===== config.mk =====
export PLATFORM = ihp-sg13g2
export DESIGN_NAME = calc_sequencer
export DESIGN_NICKNAME = d
export VERILOG_FILES = /design/src/rtl/calc_sequencer.sv
export SDC_FILE = /design/constraint.sdc
export NUM_CORES = 1
export LEC_CHECK = 0
export ABC_AREA = 1
export BUFFER_PORTS_ARGS = -buffer_cell sg13g2_buf_2
export CORE_AREA = 24 24 87 90
export DETAILED_ROUTE_END_ITERATION = 12
export DIE_AREA = 0 0 111 114
export HOLD_SLACK_MARGIN = 0.05
export PLACE_DENSITY = 0.83
export SLEW_MARGIN = 15
export SYNTH_ARGS = -nofsm -noshare
export SYNTH_HDL_FRONTEND = slang
export SYNTH_SLANG_ARGS = --single-unit

===== constraint.sdc =====
create_clock -name clk -period 1 [get_ports clk]
set_clock_uncertainty 0.05 [all_clocks]
set_input_delay 0.1 -clock clk [delete_from_list [all_inputs] [get_ports clk]]
set_output_delay 0.1 -clock clk [all_outputs]
set_load 0.05 [all_outputs]

===== src/rtl/calc_sequencer.sv =====
// calc_sequencer -- multi-cycle arithmetic controller for the FPGA calculator.
//
// Accepts one operation at a time and sequences a single 4-bit ripple adder
// (m_bit_Adder) to produce the result. ADD and SUB use one adder pass. MUL is a
// 4-iteration shift-add that accumulates into hi while the multiplier shifts
// out of lo.
//
// Build option: define CALC_SEQ_MUL_EN to enable MUL (op 10). Without it, op 10
// is rejected exactly like op 11, and the hi/cnt registers and the MUL adder
// mux are not built.
//
// Ports:
//   clk     in   system clock, rising edge
//   reset   in   synchronous, active-high reset
//   start   in   request, sampled only in IDLE
//   op      in   [1:0] 00 ADD, 01 SUB, 10 MUL, 11 reserved
//   A, B    in   [3:0] unsigned operands, latched on accepted start
//   busy    out  high whenever not IDLE
//   done    out  one-cycle pulse; result/flag/err valid while high, then held
//   result  out  [7:0] unsigned result, zero-extended
//   flag    out  ADD carry out, SUB borrow (A < B), MUL 0
//   err     out  illegal operation

module calc_sequencer (
  input  logic       clk,
  input  logic       reset,
  input  logic       start,
  input  logic [1:0] op,
  input  logic [3:0] A,
  input  logic [3:0] B,
  output logic       busy,
  output logic       done,
  output logic [7:0] result,
  output logic       flag,
  output logic       err
);

  typedef enum logic [1:0] {S_IDLE, S_EXEC, S_DONE} state_t;

  state_t     state_q, state_d;
  logic [3:0] a_q, a_d;
  logic [3:0] lo_q, lo_d;
  logic [1:0] op_q, op_d;
  logic [7:0] result_q, result_d;
  logic       flag_q, flag_d;
  logic       err_q, err_d;
  logic       done_q, done_d;
`ifdef CALC_SEQ_MUL_EN
  logic [3:0] hi_q, hi_d;
  logic [1:0] cnt_q, cnt_d;
`endif

  logic [3:0] add_a, add_b, add_sum;
  logic       add_cin, add_cout;

  m_bit_Adder #(.M(4)) u_adder (
    .a_i    (add_a),
    .b_i    (add_b),
    .cin_i  (add_cin),
    .sum_o  (add_sum),
    .cout_o (add_cout)
  );

  // Adder operand selection; SUB is A + ~B + 1.
  always_comb begin
    add_a   = a_q;
    add_b   = lo_q;
    add_cin = 1'b0;
    case (op_q)
      2'b01: begin
        add_b   = ~lo_q;
        add_cin = 1'b1;
      end
`ifdef CALC_SEQ_MUL_EN
      2'b10: begin
        add_a = hi_q;
        add_b = lo_q[0] ? a_q : 4'd0;
      end
`endif
      default: ;
    endcase
  end

  // State and datapath registers.
  always_ff @(posedge clk) begin
    if (reset) begin
      state_q  <= S_IDLE;
      a_q      <= '0;
      lo_q     <= '0;
      op_q     <= '0;
      result_q <= '0;
      flag_q   <= 1'b0;
      err_q    <= 1'b0;
      done_q   <= 1'b0;
`ifdef CALC_SEQ_MUL_EN
      hi_q     <= '0;
      cnt_q    <= '0;
`endif
    end else begin
      state_q  <= state_d;
      a_q      <= a_d;
      lo_q     <= lo_d;
      op_q     <= op_d;
      result_q <= result_d;
      flag_q   <= flag_d;
      err_q    <= err_d;
      done_q   <= done_d;
`ifdef CALC_SEQ_MUL_EN
      hi_q     <= hi_d;
      cnt_q    <= cnt_d;
`endif
    end
  end

  // Next-state logic.
  always_comb begin
    state_d = state_q;
    case (state_q)
      S_IDLE: if (start) state_d = S_EXEC;
      S_EXEC: begin
        state_d = S_DONE;
`ifdef CALC_SEQ_MUL_EN
        if (op_q == 2'b10 && cnt_q != 2'd3) state_d = S_EXEC;
`endif
      end
      S_DONE:  state_d = S_IDLE;
      default: state_d = S_IDLE;
    endcase
  end

  // Output and datapath next values. done_d is raised exactly on the edge
  // that enters DONE, so done_q is high for the whole DONE cycle.
  always_comb begin
    a_d      = a_q;
    lo_d     = lo_q;
    op_d     = op_q;
    result_d = result_q;
    flag_d   = flag_q;
    err_d    = err_q;
    done_d   = 1'b0;
`ifdef CALC_SEQ_MUL_EN
    hi_d     = hi_q;
    cnt_d    = cnt_q;
`endif
    case (state_q)
      S_IDLE: begin
        if (start) begin
          a_d  = A;
          lo_d = B;
          op_d = op;
`ifdef CALC_SEQ_MUL_EN
          hi_d  = '0;
          cnt_d = '0;
`endif
        end
      end
      S_EXEC: begin
        case (op_q)
          2'b00: begin
            result_d = {3'b000, add_cout, add_sum};
            flag_d   = add_cout;
            err_d    = 1'b0;
            done_d   = 1'b1;
          end
          2'b01: begin
            result_d = {4'b0000, add_sum};
            flag_d   = ~add_cout;
            err_d    = 1'b0;
            done_d   = 1'b1;
          end
`ifdef CALC_SEQ_MUL_EN
          2'b10: begin
            // New partial product bit shifts into lo[3] as the consumed
            // multiplier bit leaves lo[0].
            {hi_d, lo_d} = {add_cout, add_sum, lo_q[3:1]};
            cnt_d        = cnt_q + 2'd1;
            if (cnt_q == 2'd3) begin
              result_d = {add_cout, add_sum, lo_q[3:1]};
              flag_d   = 1'b0;
              err_d    = 1'b0;
              done_d   = 1'b1;
            end
          end
`endif
          default: begin
            result_d = '0;
            flag_d   = 1'b0;
            err_d    = 1'b1;
            done_d   = 1'b1;
          end
        endcase
      end
      default: ;
    endcase
  end

  assign busy   = (state_q != S_IDLE);
  assign done   = done_q;
  assign result = result_q;
  assign flag   = flag_q;
  assign err    = err_q;

endmodule

// m_bit_Adder -- M-bit adder with carry in and carry out.
//   a_i, b_i in [M-1:0] addends; cin_i in carry in
//   sum_o out [M-1:0] sum; cout_o out carry out
module m_bit_Adder #(
  parameter int M = 4
) (
  input  logic [M-1:0] a_i,
  input  logic [M-1:0] b_i,
  input  logic         cin_i,
  output logic [M-1:0] sum_o,
  output logic         cout_o
);
  assign {cout_o, sum_o} = {1'b0, a_i} + {1'b0, b_i} + {{M{1'b0}}, cin_i};
endmodule

===== ihp-sg13g2_excerpts/config.mk =====
# From ihp-sg13g2/config.mk (excerpt)
# A value set with ?= is a default, which the design's own settings replace.
export DONT_USE_CELLS += \
sg13g2_lgcp_1 \
sg13g2_sighold \
sg13g2_slgcp_1 \
sg13g2_dfrbp_2
export IO_PLACER_V ?= Metal2
export IO_PLACER_H ?= Metal3
export MIN_ROUTING_LAYER    ?= Metal2
export MAX_ROUTING_LAYER    ?= Metal5

===== ihp-sg13g2_excerpts/tech.lef =====
# From ihp-sg13g2/lef/sg13g2_tech.lef (excerpt)
LAYER Metal1
  TYPE ROUTING ;
  DIRECTION HORIZONTAL ;
  PITCH 0.42 ;
  WIDTH 0.16 ;
END Metal1
LAYER Metal2
  TYPE ROUTING ;
  DIRECTION VERTICAL ;
  PITCH 0.48 ;
  WIDTH 0.20 ;
END Metal2
LAYER Metal3
  TYPE ROUTING ;
  DIRECTION HORIZONTAL ;
  PITCH 0.42 ;
  WIDTH 0.20 ;
END Metal3
LAYER Metal4
  TYPE ROUTING ;
  DIRECTION VERTICAL ;
  PITCH 0.48 ;
  WIDTH 0.20 ;
END Metal4
LAYER Metal5
  TYPE ROUTING ;
  DIRECTION HORIZONTAL ;
  PITCH 0.42 ;
  WIDTH 0.20 ;
END Metal5
# From ihp-sg13g2/lef/sg13g2_stdcell.lef (excerpt)
SITE CoreSite
  CLASS CORE ;
  SIZE 0.48 BY 3.78 ;
END CoreSite

===== ihp-sg13g2_excerpts/setRC.tcl =====
# From ihp-sg13g2/setRC.tcl (excerpt)
# kohm/um and pF/um, for estimates until the routed wires are extracted.
set_layer_rc -layer Metal2 -resistance 2.53519E-03 -capacitance 1.69121E-04
set_layer_rc -layer Metal3 -resistance 1.54329E-03 -capacitance 1.82832E-04
set_layer_rc -layer Metal4 -resistance 6.31424E-04 -capacitance 1.66454E-04
set_layer_rc -layer Metal5 -resistance 6.84051E-04 -capacitance 8.57431E-05
set_wire_rc -signal -resistance 2.07259E-03 -capacitance 1.73072E-04
set_wire_rc -clock -resistance 2.48603E-03 -capacitance 1.44812E-04

===== ihp-sg13g2_excerpts/cells.lib =====
/* Excerpt of the cell library that the flow read, with its values unchanged. It holds, for a
   selection of cell families, the type with the most instances after synthesis of run 1. It also
   covers part of the worst setup path after synthesis of run 1. Delay tables are given for some
   arcs of that path. Everything else is left out. */
/* ihp-sg13g2/lib/sg13g2_stdcell_typ_1p20V_25C.lib */
library (sg13g2_stdcell_typ_1p20V_25C) {
  delay_model : table_lookup;
  capacitive_load_unit (1,pf);
  leakage_power_unit : "1pW";
  time_unit : "1ns";
  voltage_unit : "1V";
  input_threshold_pct_fall : 50;
  input_threshold_pct_rise : 50;
  nom_temperature : 25;
  nom_voltage : 1.2;
  output_threshold_pct_fall : 50;
  output_threshold_pct_rise : 50;
  slew_lower_threshold_pct_fall : 20;
  slew_lower_threshold_pct_rise : 20;
  slew_upper_threshold_pct_fall : 80;
  slew_upper_threshold_pct_rise : 80;
  operating_conditions (sg13g2_stdcell_typ_1p20V_25C) {
    process : 1;
    temperature : 25;
    voltage : 1.2;
  }
  lu_table_template (TIMING_DELAY_7x7ds1) {
    variable_1 : input_net_transition;
    variable_2 : total_output_net_capacitance;
  }
  cell (sg13g2_a21oi_1) {
    area : 9.072;
    cell_leakage_power : 114.477;
    pin (Y) {
      direction : "output";
      function : "!((A1*A2)+B1)";
      max_capacitance : 0.3;
    }
    pin (A1) {
      direction : "input";
      capacitance : 0.00301392;
    }
    pin (A2) {
      direction : "input";
      capacitance : 0.00304949;
    }
    pin (B1) {
      direction : "input";
      capacitance : 0.00287829;
    }
  }
  cell (sg13g2_dfrbpq_1) {
    area : 48.9888;
    cell_leakage_power : 510.516;
    pin (Q) {
      direction : "output";
      function : "IQ";
      max_capacitance : 0.3;
    }
    pin (CLK) {
      direction : "input";
      capacitance : 0.00276968;
    }
    pin (D) {
      direction : "input";
      capacitance : 0.00141962;
    }
    pin (RESET_B) {
      direction : "input";
      capacitance : 0.00508666;
    }
    ff (IQ,IQN) {
      clear : "RESET_B'";
      clocked_on : "CLK";
      next_state : "D";
    }
  }
  cell (sg13g2_inv_4) {
    area : 10.8864;
    pin (Y) {
      direction : "output";
      function : "!(A)";
      max_capacitance : 1.2;
      timing () {
        related_pin : "A";
        timing_sense : negative_unate;
        timing_type : combinational;
        cell_rise (TIMING_DELAY_7x7ds1) {
          index_1 ("0.0186, 0.0966, 0.174, 0.3294, 0.6408, 1.263, 2.5074");
          index_2 ("0.001, 0.0936, 0.156, 0.2592, 0.432, 0.72, 1.2");
          values ( \
            "0.01671, 0.0844096, 0.127816, 0.19952, 0.319393, 0.519524, 0.852236", \
            "0.031066, 0.126824, 0.17191, 0.243966, 0.363921, 0.563875, 0.897199", \
            "0.0379709, 0.16034, 0.210845, 0.285806, 0.406411, 0.6062, 0.939507", \
            "0.0459545, 0.212193, 0.275806, 0.363018, 0.491678, 0.694287, 1.02737", \
            "0.0547583, 0.287164, 0.373185, 0.487323, 0.642389, 0.864387, 1.20605", \
            "0.0626853, 0.384039, 0.507319, 0.662527, 0.868879, 1.14411, 1.53181", \
            "0.0663318, 0.503964, 0.678712, 0.903827, 1.19042, 1.56368, 2.05668" \
          );
        }
      }
    }
    pin (A) {
      direction : "input";
      capacitance : 0.0112211;
    }
  }
  cell (sg13g2_nand2_2) {
    area : 10.8864;
    pin (Y) {
      direction : "output";
      function : "!(A*B)";
      max_capacitance : 0.6;
      timing () {
        related_pin : "A";
        timing_sense : negative_unate;
        timing_type : combinational;
        cell_fall (TIMING_DELAY_7x7ds1) {
          index_1 ("0.0186, 0.0966, 0.174, 0.3294, 0.6408, 1.263, 2.5074");
          index_2 ("0.001, 0.0468, 0.078, 0.1296, 0.216, 0.36, 0.6");
          values ( \
            "0.027759, 0.128487, 0.194985, 0.3049, 0.488909, 0.795165, 1.30555", \
            "0.0486642, 0.169885, 0.237191, 0.347275, 0.531201, 0.837848, 1.34838", \
            "0.0604594, 0.205843, 0.277278, 0.388975, 0.572965, 0.879277, 1.39052", \
            "0.0763355, 0.262417, 0.345925, 0.467489, 0.655471, 0.962134, 1.4726", \
            "0.099341, 0.346731, 0.452737, 0.598365, 0.809961, 1.12933, 1.64114", \
            "0.131764, 0.467953, 0.607116, 0.796369, 1.05556, 1.42464, 1.97195", \
            "0.178595, 0.631576, 0.82412, 1.07624, 1.41814, 1.88283, 2.53313" \
          );
        }
      }
    }
    pin (A) {
      direction : "input";
      capacitance : 0.00559162;
    }
    pin (B) {
      direction : "input";
      capacitance : 0.00571313;
    }
  }
  cell (sg13g2_o21ai_1) {
    area : 9.072;
    cell_leakage_power : 126.64;
    pin (Y) {
      direction : "output";
      function : "!((A1+A2)*B1)";
      max_capacitance : 0.3;
      timing () {
        related_pin : "A2";
        timing_sense : negative_unate;
        timing_type : combinational;
        cell_rise (TIMING_DELAY_7x7ds1) {
          index_1 ("0.0186, 0.0966, 0.174, 0.3294, 0.6408, 1.263, 2.5074");
          index_2 ("0.001, 0.0234, 0.039, 0.0648, 0.108, 0.18, 0.3");
          values ( \
            "0.0584838, 0.216364, 0.323736, 0.501108, 0.797254, 1.29094, 2.11355", \
            "0.0878974, 0.251992, 0.359716, 0.537206, 0.834034, 1.32767, 2.1505", \
            "0.108542, 0.286795, 0.394957, 0.572486, 0.869307, 1.3633, 2.186", \
            "0.138326, 0.351492, 0.466028, 0.646014, 0.942668, 1.43697, 2.25916", \
            "0.182284, 0.454787, 0.590403, 0.787454, 1.09313, 1.58775, 2.4096", \
            "0.246029, 0.602823, 0.773941, 1.01491, 1.36082, 1.8818, 2.7062", \
            "0.341258, 0.812032, 1.03885, 1.34698, 1.78162, 2.39048, 3.28783" \
          );
        }
      }
    }
    pin (A1) {
      direction : "input";
      capacitance : 0.00337155;
    }
    pin (A2) {
      direction : "input";
      capacitance : 0.0033406;
    }
    pin (B1) {
      direction : "input";
      capacitance : 0.00320963;
    }
  }
}

Word-level counts from Yosys, hierarchy flattened --
Cells that the tools add are included.
Storage, ports and cells: register bits 23, output and inout bits 12, logic and storage cells 28
Operators by class: $add $sub $neg 2, equality and inequality tests 3, mux-type cells 8, bitwise logic cells 2, reductions and logical operators 5
Operators by type and width (number):
- $pmux W5 S2 | 1
- $add A4 B4 Y5 | 1
- $add A5 B1 Y5 | 1
- $eq A2 B1 Y1 const B | 2
- $logic_not A2 Y1 | 2
- $mux W4 | 1
- $not A4 Y4 | 1
- $pmux W2 S2 | 1
- $mux W1 | 3
- $mux W2 | 1
- $ne A2 B2 Y1 const B | 1
- $pmux W1 S2 | 1
- $reduce_and A2 Y1 | 1
- $reduce_bool A2 Y1 | 1
- $reduce_or A2 Y1 | 1
- $not A1 Y1 | 1

Logic depth before layout (Yosys ltp) --
Gate-level depths: netlist of run 1.
word-level depth 6, mapped depth 12, mapped depth without buffers 12

Cells and area by module --
Synthesis of run 1 repeated with hierarchy kept, for this count alone.
Unflattened totals: cell total of the unflattened synthesis 120, area total of the unflattened synthesis 1886.8 um^2
By module, submodules not included:
- calc_sequencer | instances 1, cells an instance 96, area each 1647.3 um^2
- m_bit_Adder | instances 1, cells an instance 24, area each 239.5 um^2

Worst setup path after synthesis of run 1 --
Ideal clock, no wire load.
kind reg2reg, start register op_q[1], end register flag_q (netlist: flag), arrival 965 ps, required time 832 ps, path slack -133 ps, cell stages (with the launch flop) 11, buffers on the path 0, path through dfrbpq_1 > inv_4 > nand2_2 > o21ai_1 > a21oi_2 > o21ai_1 > nand2_2 > nand2_2 > nand2_2 > nor2b_1 > nor2b_2
Between the ends: longest elaborated chain between the ends 6
Ends and longest elaborated chain:
- start: declaration | line 43 | logic [1:0] op_q, op_d;
- start signal: assignment | line 103 | op_q <= op_d;
- $eq A2 B1 Y1 | line 69, 158
- $mux W4 | line 69 | case (op_q)
- $add A4 B4 Y5 | line 217 | assign {cout_o, sum_o} = {1'b0, a_i} + {1'b0, b_i} + {{M{1'b0}}, cin_i};
- $add A5 B1 Y5 | line 217
- $not A1 Y1 | line 167 | flag_d = ~add_cout;
- $pmux W1 S2 * | line 158 | case (op_q)
- end signal: assignment | line 105 | flag_q <= flag_d;
- end: declaration | line 45 | logic flag_q, flag_d;
Mark *: on every way between the ends. The rest lies on a longest branch, timed or not. A chain may end at the register's enable or synchronous reset.

Final worst setup path of run 1 --
Same ends and word-level chain as after synthesis.

Use of the excerpt's cells after synthesis of run 1 --
Instances and area:
- dfrbpq_1 | number 20, area of all instances 979.8 um^2
- a21oi_1 | number 16, area of all instances 145.2 um^2
- o21ai_1 | number 14, area of all instances 127.0 um^2
- nand2_2 | number 4, area of all instances 43.5 um^2
- inv_4 | number 1, area of all instances 10.9 um^2
- other types (16) | number 63, area of all instances 520.7 um^2
- total | number 118, area of all instances 1827.1 um^2

Slew, load and delay along the worst setup path after synthesis of run 1 --
Ideal clock, no wire load.
Start of the path: kind reg2reg, clock arrival at the launching flip-flop 0.0000 ns
Arc by arc:
- dfrbpq_1 | timing arc CLK -> Q, edges rise -> fall, input slew 0.0000 ns, fanout 3, load capacitance 0.0171 pF, cell delay 0.1848 ns, arrival at the output 0.1848 ns
- inv_4 | timing arc A -> Y, edges fall -> rise, input slew 0.0607 ns, fanout 3, load capacitance 0.0116 pF, cell delay 0.0339 ns, arrival at the output 0.2187 ns
- nand2_2 | timing arc A -> Y, edges rise -> fall, input slew 0.0270 ns, fanout 5, load capacitance 0.0192 pF, cell delay 0.0709 ns, arrival at the output 0.2896 ns
- o21ai_1 | timing arc A2 -> Y, edges fall -> rise, input slew 0.0719 ns, fanout 3, load capacitance 0.0127 pF, cell delay 0.1635 ns, arrival at the output 0.4531 ns
- a21oi_2 | timing arc A2 -> Y, edges rise -> fall, input slew 0.1638 ns, fanout 3, load capacitance 0.0090 pF, cell delay 0.1051 ns, arrival at the output 0.5582 ns
- o21ai_1 | timing arc A2 -> Y, edges fall -> rise, input slew 0.0619 ns, fanout 2, load capacitance 0.0087 pF, cell delay 0.1301 ns, arrival at the output 0.6884 ns
- nand2_2 | timing arc A -> Y, edges rise -> fall, input slew 0.1253 ns, fanout 3, load capacitance 0.0112 pF, cell delay 0.0821 ns, arrival at the output 0.7704 ns
- nand2_2 | timing arc A -> Y, edges fall -> rise, input slew 0.0627 ns, fanout 1, load capacitance 0.0057 pF, cell delay 0.0391 ns, arrival at the output 0.8095 ns
- nand2_2 | timing arc A -> Y, edges rise -> fall, input slew 0.0339 ns, fanout 2, load capacitance 0.0053 pF, cell delay 0.0417 ns, arrival at the output 0.8512 ns
- nor2b_1 | timing arc B_N -> Y, edges fall -> fall, input slew 0.0389 ns, fanout 1, load capacitance 0.0055 pF, cell delay 0.0786 ns, arrival at the output 0.9297 ns
- nor2b_2 | timing arc A -> Y, edges fall -> rise, input slew 0.0317 ns, fanout 1, load capacitance 0.0014 pF, cell delay 0.0354 ns, arrival at the output 0.9652 ns
At the end point: arrival 0.9652 ns, required time 0.8319 ns, path slack -0.1333 ns

==> results of run 1 <==
## per-stage QoR
stage          power (mW)  instances  hold WS (ns)
6_report             1.76        195        0.0664
5_1_grt              1.85        195        0.0746
4_1_cts              1.75        189        0.0542
3_3_place_gp         1.43        175         0.181
2_1_floorplan        1.36        139         0.187
3_5_place_dp         1.44        175         0.187
## layer usage
metal | track usage | wire, µm
Metal3 | 0.0602 | 1410
Metal2 | 0.123 | 2120
Metal5 | 0 | 0
Metal4 | 0 | 43
## flip-flops by register name, summed over array words and instances, names as in the netlist
signal and count:
a_q 4, lo_q 4, done 1, op_q 2
flag 1, err 1, state_q 2, result 5
## kinds of logic after synthesis
kind of cell | count (synthesis)
simple gates | 38
compound gates | 32
buf+inv | 22
flops | 20
xor+xnor | 4
other cells | 2
## final timing paths
path                   from         to  slack [ns]  cells after the start
setup reg to reg    op_q[1]       flag       -0.17                     10
hold reg to reg   result[3]  result[3]        0.27                      2
hold / removal         A[2]     a_q[2]        0.07                      3
setup / recovery    op_q[1]       flag       -0.17                     10
## cells in the final DEF, fill, tap and decap left out
cell and count:
sg13g2_buf_1 28, sg13g2_buf_2 27, sg13g2_tiehi 20, sg13g2_dfrbpq_1 18, sg13g2_o21ai_1 14, sg13g2_a21oi_1 14, sg13g2_inv_1 13, sg13g2_nand2_1 10
sg13g2_dlygate4sd3_1 9, sg13g2_nor2_1 7, sg13g2_nand2_2 7, sg13g2_xnor2_1 4, sg13g2_nand3_1 3, sg13g2_a21oi_2 3, sg13g2_tielo 3, sg13g2_nor2_2 2
sg13g2_nand2b_1 2, sg13g2_nor2b_1 2, sg13g2_nor3_1 2, sg13g2_nor2b_2 2, sg13g2_dfrbpq_2 2, sg13g2_inv_4 1, sg13g2_nand3b_1 1, sg13g2_a21o_1 1
## worst min-delay path: stages
cell and delay (ns):
sg13g2_buf_2 0.06, sg13g2_o21ai_1 0.10, sg13g2_a21oi_1 0.03
## timing repair
action                     in CTS  in global routing
hold endpoints to repair        4                  5
pin swaps                       2                  3
setup endpoints to repair       5                 11
resized for setup               4                  5
hold buffers                    4                  5
setup buffers                   4                  2
## power breakdown
part           internal, mW  switching, mW  total (mW)
Sequential             1.14         0.0160        1.16
Combinational         0.130          0.177       0.307
Clock                 0.122          0.175       0.297
## final cells by class
class                      instances  area (µm²)  area share
timing repair buffer              57         535       0.211
inverter                          14        81.6      0.0322
clock buffer                       7        59.9      0.0236
sequential                        20         983       0.388
multi-input combinational         74         709       0.280
tie                               23         167      0.0658
==> out/summary.md, run 1 <==
The synthesized area divided by synthesized cell count works out to 15.5 µm². The total of endpoints with negative setup slack in the final report is 4. The core area was 0.00380 mm². The first global-routing pass estimated 5.73 mm of wire.

The measured slew at the worst slew-check pin is 0.172 ns, and the number of nets at the end of the flow is 208. The top cell type's share of synthesized area was 0.536; the delay of the slowest cell on the worst path was 0.20 ns. Summed over all nets, the half-perimeter wirelength after detailed placement is 2.77 mm.

The type of the setup path with the least slack is reg2reg. From synthesis to final layout, the design area changed by 38.8%. Power spread over the standard cell area amounts to 694 mW/mm². By count the netlist is led by 20 x sg13g2_dfrbpq_1, 16 x sg13g2_a21oi_1, 14 x sg13g2_o21ai_1. Along the worst path, the maximum fanout reaches 4. The tools report the clock latency reported for the late side of the worst-skew pair as 0.20 ns.

Setup repair after global routing could not meet its margin everywhere. For this run, design rule violations remaining after detail routing come to 0. The clock tree synthesis step divided the H-tree into 2 levels.

The antenna diode count is 0. The logs give 4 for the number of search-and-repair iterations in the first detailed-routing pass and 917 for the total vias in the final route. Static timing analysis puts the maximum clock frequency at 0.852 GHz. Dominant combinational cell family by area after synthesis: simple AND/OR/NAND/NOR gates.

After layout, the minimum clock period comes to 1.17 ns. Global routing finished with a remaining overflow of 0. The final layout contains routed wiring with a total length of 3.58 mm. The run gives 0 as the count of final hold-check violations. The cell sitting at the root of the clock tree is a sg13g2_buf_2. The checks that failed: setup timing. After clock tree synthesis, the clock-pin slew on the worst setup and hold paths is 0.06 ns. The dominant cell type by area after synthesis is sg13g2_dfrbpq_1. The sort of element at the end of the critical path was a flip-flop. The share of the synthesized area in compound gates (AO/OA/AOI/OAI) is 0.164, and the final weighted congestion in routability-driven placement is 0.508. The tools report the data arrival time of the critical path as 1.21 ns. The tools report the element type at the critical path start as a flip-flop. The run gives 0.667 as the final design utilization. Normalized max-slew margin: 0.931. The critical-path cell with the highest stage delay is sg13g2_dfrbpq_2. The signal on the critical path passes through inv_4, nand2_2, o21ai_1, a21oi_2, o21ai_1, nand2_2, nand2_2, nand2_2, nor2b_1, nor2b_2. Max-fanout violation count: 0. The portion of netlist area occupied by mux cells is 0.

Yosys attributes the largest share of cell area to sg13g2_dfrbpq_1 54%, sg13g2_a21oi_1 7.9%, sg13g2_o21ai_1 7.0%. Kind of cell with the highest combined delay on the critical path: compound AO/OA/AOI/OAI gates. Counting along the longest clock path gives a buffer depth of 2.

The global-route usage over all layers is 0.0435, and the synthesized instance count is 118. The number of clock sinks seen by CTS was 20. The initial detailed-routing violation count was 44; the xor/xnor cell area share of the yosys netlist was 0.0318. Entering global routing, the biggest net connects 9 pins.

After routing the design area is 0.00254 mm². The area of placed instances was 0.00227 mm²; the number of ports placed on the die boundary was 25. The simple-gate share of the synthesized area works out to 0.175. Dividing the detail-routed wire length by the instance count gives 18.3 µm. The floorplan step set the die height to 114 µm. Among all flip-flop cells after synthesis, the most frequent one is sg13g2_dfrbpq_1. The ratio of final minimum period to clock period is 1.17. The most common cell in the synthesized netlist is sg13g2_dfrbpq_1.

STA puts the critical path data required time at 1.04 ns. Fill cells in the final layout number 216. The run gives 0.536 as the sequential-to-total area share from yosys stat. The tools report the yosys synthesis warning count as 1.

The tool flagged a number of max-cap violations equal to 0. The post-detailed-route count of antenna-violating nets is 0, and the effective utilization at floorplan is 0.480. In this run, distinct cell masters in the synthesized netlist total 21. The worst path buffer plus inverter count works out to 1. The number of placement rows is 16, and the register bit total from synthesis is 20. Dividing the detail-routed via count by the number of cells gives 4.70. In the final timing run, aggregate negative setup slack is -0.511 ns. The class of the tightest hold or removal check is in2reg. In this run the tool buffered the top-level ports with 21 buffer cells.

The initial antenna violation count was 0. The reported leakage power is 89.7 nW, and the number of global-route vias before repair is 929. For the number of buffers created by CTS, the log shows 5. Share of post-route cells with drive strength above 1: 0.226. From left edge to right edge, the die measures 111 µm. Before CTS, the worst setup slack after placement is -0.154 ns. The run gives 0.00826 V as the largest voltage drop on the vdd net. Summing every instance area after synthesis gives 0.00183 mm². The die covers 0.0127 mm². The flow ran to the end, but the final reports show violations.

TritonCTS built the clock tree. The number of pins exceeding their max-slew limit in the final report came out at 0. The tools report the number of well-tap cells placed as 0.

Among the stages of the critical path, the cell type that occurs most often is sg13g2_nand2_2. For the setup slack of the critical path after layout, the log shows -0.174 ns.
Note: power is estimated with default switching activity, not from simulation.
==> inputs of run 2 (changes only) <==
--- a/config.mk
+++ b/config.mk
@@ -11,7 +11,7 @@
 export DETAILED_ROUTE_END_ITERATION = 12
 export DIE_AREA = 0 0 111 114
 export HOLD_SLACK_MARGIN = 0.05
-export PLACE_DENSITY = 0.83
+export PLACE_DENSITY = 0.73
 export SLEW_MARGIN = 15
 export SYNTH_ARGS = -nofsm -noshare
 export SYNTH_HDL_FRONTEND = slang
==> run 2 against run 1 <==
  * The flow still finishes with violations (setup timing)
  * Final cell count rose by 1.5%
  * Global-route usage fell by 0.27 points
  * Final area is 0.50% higher
  * Total power down 0.59%
  * Utilization increased by 0.33 points
  * Critical path depth is 1 higher
  * Register-to-register slack about the same
  * First-iteration DRC count decreased by 11%
  * Largest cell class unchanged
==> out/summary.md, run 2 (same netlist as run 1, synthesis figures left out) <==
For the normalized max-slew margin, the log shows 0.937 (+0.00526). The quantity of I/O buffers inserted on ports was 21 (unchanged); the count of final hold-check violations was 0 (unchanged). The wire length of the first global-routing pass came out at 5.47 mm (-4.5%). The die outline height was 114 µm (unchanged). The checks that failed: setup timing.

The endpoint identified for the worst register-to-register timing path is flag. The clock latency reported for the late side of the worst-skew pair is 0.19 ns (about the same). The total vias in the final route was 883 (-3.7%); the placement-stage worst setup slack was -0.195 ns (-0.0409 ns). In this run the worst setup path terminates at flag. The kind of cell with the highest combined delay on the critical path was simple AND/OR/NAND/NOR gates. Traced cell by cell, the critical path runs through inv_4, nand2_2, buf_1, buf_1, xnor2_1, xnor2_1, nand2_2, nand2_2, nand2_2, nor2b_2, nor2b_2.

The effective utilization at floorplan is 0.480 (unchanged). The maximum number of pins on one net before global-route repair is 9 (unchanged), and the max-fanout violation count is 0 (unchanged). The run gives 0.174 (about the same) as the combinational group share of total power.

The number of violations of the max-capacitance limit was 0 (unchanged). Worst path buffer plus inverter count: 3 (+2). The logs give 1.03 ns (about the same) for the endpoint required time on the critical path and 0.0587 ns (-0.00771 ns) for the worst hold slack across all endpoints.

The logs give -0.525 ns (-0.0136 ns) for the sum of negative setup slack and 0.661 (+0.004) for the sequential share of power. The residual overflow from global routing is 0 (unchanged). The run gives 0.00643 V (-22%) as the largest voltage drop on the vdd net.

The most critical setup path has its startpoint at op_q[1]. The root cell of the clock tree is sg13g2_buf_2. The highest fanout seen on the critical path was 4 (unchanged); the total length of routed wires was 3.30 mm (-7.7%).

Cell area power density: 686 mW/mm² (-1.1%). The number of flip-flops under the largest register name is 5 (unchanged), and the setup slack of the critical path after layout is -0.183 ns (-0.00869 ns). The logs give 0.846 GHz (-0.74%) for the highest clock rate and 4 (unchanged) for the number of search-and-repair iterations in the first detailed-routing pass. Most common cell after layout, fill and taps aside: sg13g2_buf_1. The initial detailed-routing violation count came out at 39 (-11%). The run gives -0.18 ns (about the same) as the worst reg-to-reg setup slack. The class of the tightest hold or removal check is in2reg.

The share of post-route cells with drive strength above 1 works out to 0.227 (+0.00163). The initial antenna violation count was 0 (unchanged). For the core area, the log shows 0.00380 mm² (unchanged). The number of buffers on the longest clock path is 2 (unchanged), and the area of the die is 0.0127 mm² (unchanged). The logs give 0 (unchanged) for the post-detailed-route count of antenna-violating nets and 90.2 nW (+0.61%) for the reported leakage power.

The library cells used most frequently in the layout, excluding fill and tap cells, are 31 x sg13g2_buf_1, 28 x sg13g2_buf_2, 20 x sg13g2_tiehi. The tools report the power dissipated by switching net loads as 357 µW (-3.1%). The logs give 25 (unchanged) for the number of ports placed on the die boundary and 0 (unchanged) for the antenna diode count. The die span in x is 111 µm (unchanged), and the minimum clock period after layout is 1.18 ns (+0.00869 ns).

Delay of the slowest cell on the worst path: 0.20 ns (about the same). For the number of clock sinks seen by CTS, the log shows 20 (unchanged). Setup repair after global routing could not meet its margin everywhere.

The layout overhead on the synthesized area works out to 39.5%. The clock transition at the registers of the reported paths came out at 0.06 ns (about the same). The beginning of the worst register-to-register path was op_q[1]. The number of levels the H-tree was split into is 2 (unchanged). TritonCTS built the clock tree.

The number of placement rows is 16 (unchanged), and the ratio of final minimum period to clock period is 1.18 (+0.00869). For the final weighted congestion in routability-driven placement, the log shows 0.490 (-3.7%). The tools report the final HPWL from detailed placement as 2.61 mm (-5.7%).

The routed length per instance came out at 16.7 µm (-9.1%). The tools report the data arrival time of the critical path as 1.21 ns (about the same). The logs give 1.39 mW (about the same) for the design internal power and 0.165 (-0.003) for the clock network fraction of design power. The via density per instance is 4.46 (-5.2%). The critical path is of the reg2reg type. The switching portion of total power works out to 0.204 (-0.00523).

Number of well-tap cells placed: 0 (unchanged). The global-route usage over all layers is 0.0408 (-0.00271). The critical-path cell with the highest stage delay is sg13g2_dfrbpq_2.

The cell occurring most often along the worst timing path is sg13g2_nand2_2. The number of nets at the end of the flow was 211 (+1.4%). The worst setup path is launched from a flip-flop. Measured slew at the worst slew-check pin: 0.159 ns (-0.0132 ns). The number of pins exceeding their max-slew limit in the final report is 0 (unchanged). The sort of element at the end of the critical path is a flip-flop. The run gives 4 (unchanged) as the total of endpoints with negative setup slack in the final report.

The number of global-route vias before repair was 913 (-1.7%). The final routed DRC violation total is 0 (unchanged), and the final design utilization is 0.670 (+0.00334). The run finished, with violations left. The number of logic stages on the critical path including buffering was 11 (+1); the logic depth of the worst register-to-register path was 11 (+1).

The number of buffers created by CTS was 5 (unchanged).
[run 2: timing repair]
item | CTS | global route
setup endpoints to repair | 5 | 9
setup buffers | 4 | 4
resized for setup | 4 | 5
hold buffers | 3 | 5
hold endpoints to repair | 5 | 5
pin swaps | 3 | 4
[run 2: layer usage]
layer | wire [µm] | vias to the layer above | track usage
Metal5 | 0 | - | 0
Metal4 | 0 | 0 | 0
Metal3 | 1340 | 0 | 0.0625
Metal2 | 1960 | 355 | 0.107
Metal1 | - | 528 | -
[run 2: per-stage QoR]
step	cell area, µm²	power, mW	cells
after floorplan	1980	1.36	139
after global placement	2280	1.43	177
after detailed placement	2280	1.44	177
after CTS	2430	1.74	190
after global routing	2550	1.84	198
final	2550	1.75	198
[run 2: layout make-up]
class | instances | area (µm²)
clock buffers | 7 | 59.9
fillers | 205 | 1250
inverters | 14 | 81.6
multi-input cells | 74 | 708
flip-flops and latches | 20 | 983
tie cells | 23 | 167
repair buffers | 60 | 550
[run 2: how the worst min path moves through the flow]
stage	depth (start not counted)	slack (ns)	from	endpoint
after floorplan	2	0.19	B[3]	lo_q[3]
after global placement	2	0.20	reset	result[1]
after detailed placement	2	0.20	reset	result[1]
final	3	0.06	A[2]	a_q[2]
after global routing	3	0.06	A[2]	a_q[2]
after CTS	3	0.05	A[2]	a_q[2]
[run 2: worst min-delay path, delay by kind of cell]
family,cells,cell delay (ns)
AOI/OAI and AO/OA,2,0.12
buffers and inverters,1,0.06
[run 2: power by group through the flow]
stage / registers, mW / clock network [mW] / logic, mW
after floorplan: 1.20 / 0 / 0.156
after global placement: 1.17 / 0 / 0.256
after detailed placement: 1.18 / 0 / 0.261
after CTS: 1.16 / 0.298 / 0.280
after global routing: 1.16 / 0.341 / 0.339
final: 1.16 / 0.288 / 0.304
==> inputs of run 3 (changes only) <==
--- a/config.mk
+++ b/config.mk
@@ -5,13 +5,12 @@
 export SDC_FILE = /design/constraint.sdc
 export NUM_CORES = 1
 export LEC_CHECK = 0
-export ABC_AREA = 1
 export BUFFER_PORTS_ARGS = -buffer_cell sg13g2_buf_2
-export CORE_AREA = 24 24 87 90
+export CORE_MARGIN = 24
+export CORE_UTILIZATION = 49
 export DETAILED_ROUTE_END_ITERATION = 12
-export DIE_AREA = 0 0 111 114
 export HOLD_SLACK_MARGIN = 0.05
-export PLACE_DENSITY = 0.73
+export PLACE_DENSITY = 0.75
 export SLEW_MARGIN = 15
 export SYNTH_ARGS = -nofsm -noshare
 export SYNTH_HDL_FRONTEND = slang
==> run 3 against run 2 <==
  * The flow still finishes with violations (setup timing)
  * Global-route usage grew 0.60 points
  * Critical path depth shrank 2
  * Hold slack improved by 0.077 ns
  * Sequential power about the same
  * Total power shrank 1.9%
  * Synthesized cell count up 13%
  * Sequential share of layout area down 3.8 points
  * Register-to-register slack about the same
  * Non-clock buffer count up 7
  * Utilization is 5.7 points higher
  * Critical path type unchanged
  * Count of clock-buffer cells in the layout did not move
  * Die area shrank 0.27%
==> out/summary.md, run 3 <==
The critical path is of the reg2reg type. Leaving out fill and tap cells, the most frequent cell in the layout is sg13g2_buf_1. Setup slack of the critical path after layout: -0.197 ns (-0.0146 ns). The tools report the max-fanout violation count as 0 (unchanged). Dominant cell type by area after synthesis: sg13g2_dfrbpq_1. The commonest cells after synthesis are 21 x sg13g2_nand2_1, 20 x sg13g2_dfrbpq_1, 15 x sg13g2_a21oi_1. Global-route usage over all layers: 0.0468 (+0.00597). Total standard cell area after synthesis: 0.00203 mm² (+11%). The tools report the endpoint required time on the critical path as 1.02 ns (about the same). The initial detailed-routing violation count came out at 79 (+100%).

Minimum clock period after layout: 1.20 ns (+0.0146 ns). For the cell total after placement, the log shows 196 (+11%). The total of endpoints with negative setup slack in the final report came out at 4 (unchanged). Setup repair after global routing could not meet its margin everywhere.

The element type at the critical path start was a flip-flop. The highest fanout seen on the critical path was 5 (+1). The number of levels the H-tree was split into is 2 (unchanged). The clock transition at the registers of the reported paths is 0.05 ns (about the same), and the antenna diode count is 0 (unchanged). The synthesized area divided by synthesized cell count was 15.3 µm² (-1.5%). The root buffer cell chosen for the clock tree is sg13g2_buf_2. For the worst reg-to-reg setup slack, the log shows -0.20 ns (about the same). The number of buffers created by CTS is 5 (unchanged). The share of post-route cells with drive strength above 1 came out at 0.187 (-0.0401). The total vias in the final route is 1,094 (+24%), and the wire length of the first global-routing pass is 6.59 mm (+20%). Number of pins exceeding their max-slew limit in the final report: 0 (unchanged).

The run gives 0.0679 (+0.00534) as the Metal3 track demand over resource in global routing. The Metal2 global-route usage was 0.125 (+0.0183); the synthesized instance count was 133 (+13%). Number of clock sinks seen by CTS: 20 (unchanged). The cell area power density was 606 mW/mm² (-12%); the reported leakage power was 83.9 nW (-7.0%). The count of distinct cell types in the synthesized netlist is 28 (+33%), and the normalized max-slew margin is 0.934 (-0.00293).

The run gives 1 (unchanged) as the yosys synthesis warning count. The global routing stage identified its most utilized layer as Metal2. The total length of routed wires came out at 3.81 mm (+15%). Leaving out fill and tap cells, the most frequent cells in the layout are 31 x sg13g2_buf_1, 30 x sg13g2_buf_2, 21 x sg13g2_nand2_1. The data arrival time of the critical path came out at 1.22 ns (about the same). The startpoint identified for the worst register-to-register timing path is op_q[1].

The quantity of I/O buffers inserted on ports was 21 (unchanged). The worst register-to-register path ends at flag. The tools report the final routed DRC violation total as 0 (unchanged).

The routed length per instance is 17.4 µm (+4.2%), and the count of fill cells added during filler insertion is 183 (-11%). Metal4 track utilization from global routing: 0.00153 (+0.00153). The tools report the register area as 985 µm² (+0.18%). The critical path ends at flag. The number of buffers on the longest clock path came out at 2 (unchanged). The sort of element at the end of the critical path was a flip-flop. The tools report the final weighted congestion in routability-driven placement as 0.493 (+0.65%). The most frequently used flop master after synthesis was sg13g2_dfrbpq_1. Core area: 0.00389 mm² (+2.3%). The class of the tightest hold or removal check was in2reg. The tools report the number of nets at the end of the flow as 232 (+10%). The number of violations of the max-capacitance limit was 0 (unchanged); the final design utilization was 0.728 (+0.0573). The count of final hold-check violations was 0 (unchanged). The tools report the maximum number of pins on one net before global-route repair as 9 (unchanged). The logic depth of the worst register-to-register path is 9 (-2). The measured slew at the worst slew-check pin was 0.166 ns (+0.00734 ns). The top cell type's share of synthesized area is 0.483 (-0.0532), and the final HPWL from detailed placement is 3.02 mm (+16%). The run finished, with violations left.

Layout overhead on the synthesized area: 39.5% (about the same). The die span in x is 112 µm (+1.2%). The checks that failed: setup timing.

For the residual overflow from global routing, the log shows 0 (unchanged). The run gives 25 (unchanged) as the number of ports placed on the die boundary. The number of search-and-repair iterations in the first detailed-routing pass is 4 (unchanged), and the die outline height is 112 µm (-1.5%). The post-detailed-route count of antenna-violating nets was 0 (unchanged); the non-filler instance count after layout was 219 (+11%). Area of the die: 0.0126 mm² (-0.27%). The sequential-to-total area share from yosys stat is 0.483 (-0.0532). The largest voltage drop on the vdd net came out at 0.0101 V (+57%). The number of global-route vias before repair was 1,140 (+25%). TritonCTS built the clock tree. The logs give 0 (unchanged) for the initial antenna violation count and 16 (unchanged) for the number of placement rows. The via density per instance works out to 5.00 (+12%). Number of well-tap cells placed: 0 (unchanged). The number of flip-flops under the largest register name came out at 5 (unchanged). The effective utilization at floorplan came out at 0.521 (+0.0410). By instance count, the leading cell after synthesis is sg13g2_nand2_1.

The highest clock rate is 0.835 GHz (-1.2%), and the ratio of final minimum period to clock period is 1.20 (+0.0146). The clock latency reported for the late side of the worst-skew pair is 0.20 ns (about the same), and the total area of multi-input combinational cells is 951 µm² (+34%). The source of the critical timing path is op_q[1]. Yosys attributes the largest share of cell area to sg13g2_dfrbpq_1 48%, sg13g2_nand2_1 7.5%, sg13g2_a21oi_1 6.7%. The register bit total from synthesis is 20 (unchanged).
[run 3: changes by cell type in the layout (fill, tap and decap cells not counted), sizes merged, moves of 4 or more]
cell and delta:
inv -10, o21ai -8, a22oi +7, nand2 +5, buf +4, nand2b +4
or2 +4
[run 3: worst min path at each step]
stage                     startpoint  endpoint  slack [ns]  cells after the start
final                          reset      flag        0.14                      3
after global routing           reset      flag        0.13                      3
after global placement          A[1]    a_q[1]        0.22                      3
after CTS                      reset      flag        0.13                      3
after detailed placement        B[1]   lo_q[1]        0.22                      3
after floorplan                 A[0]    a_q[0]        0.16                      2
[run 3: cell families after synthesis]
| logic type | count (synthesis) | synth area share |
|---|---|---|
| simple gates | 60 | 0.260 |
| buf+inv | 13 | 0.0438 |
| flops | 20 | 0.483 |
| mux | 1 | 0.00984 |
| compound gates | 28 | 0.131 |
| other cells | 2 | 0.00716 |
| xor+xnor | 9 | 0.0644 |
[run 3: worst max-delay path, stage by stage (launching register included)]
cell and delay (ns):
sg13g2_dfrbpq_2 0.19, sg13g2_nand2b_2 0.12, sg13g2_buf_2 0.10, sg13g2_buf_2 0.08, sg13g2_xor2_1 0.11, sg13g2_nand2b_1 0.10, sg13g2_a21oi_2 0.07, sg13g2_nor3_2 0.05
sg13g2_or4_1 0.16, sg13g2_nand3_1 0.04
[run 3: routing by layer]
layer,part of all wire,wire (µm)
Metal2,0.57,2150
Metal4,0.023,86
Metal5,0,0
Metal3,0.41,1570
[run 3: where the power goes]
group	internal, mW	total [mW]	switching [mW]
logic	0.131	0.282	0.151
registers	1.12	1.14	0.0184
clock network	0.122	0.293	0.171
[run 3: timing repair]
action                                 4_1_cts  5_1_grt
endpoints found under the hold margin       11        0
setup endpoints to repair                    4        6
resized for setup                            1        2
setup buffers                                5        0
pin swaps                                   10        4
hold buffers                                11        0
[run 3: through the flow]
step / area (µm²) / power [mW] / hold slack [ns] / setup WS, ns / setup TNS (ns)
after floorplan: 2180 / 1.32 / 0.156 / -0.190 / -0.592
after global placement: 2540 / 1.39 / 0.221 / -0.166 / -0.534
after detailed placement: 2540 / 1.40 / 0.225 / -0.217 / -0.734
after CTS: 2820 / 1.73 / 0.126 / -0.181 / -0.611
after global routing: 2830 / 1.80 / 0.125 / -0.298 / -1.12
final: 2830 / 1.72 / 0.135 / -0.197 / -0.669
[run 3: cell type report]
| class | instances | area share |
|---|---|---|
| flip-flops and latches | 20 | 0.348 |
| multi-input cells | 98 | 0.336 |
| repair buffers | 67 | 0.228 |
| tie cells | 23 | 0.0590 |
| clock buffers | 7 | 0.0212 |
| inverters | 4 | 0.00769 |
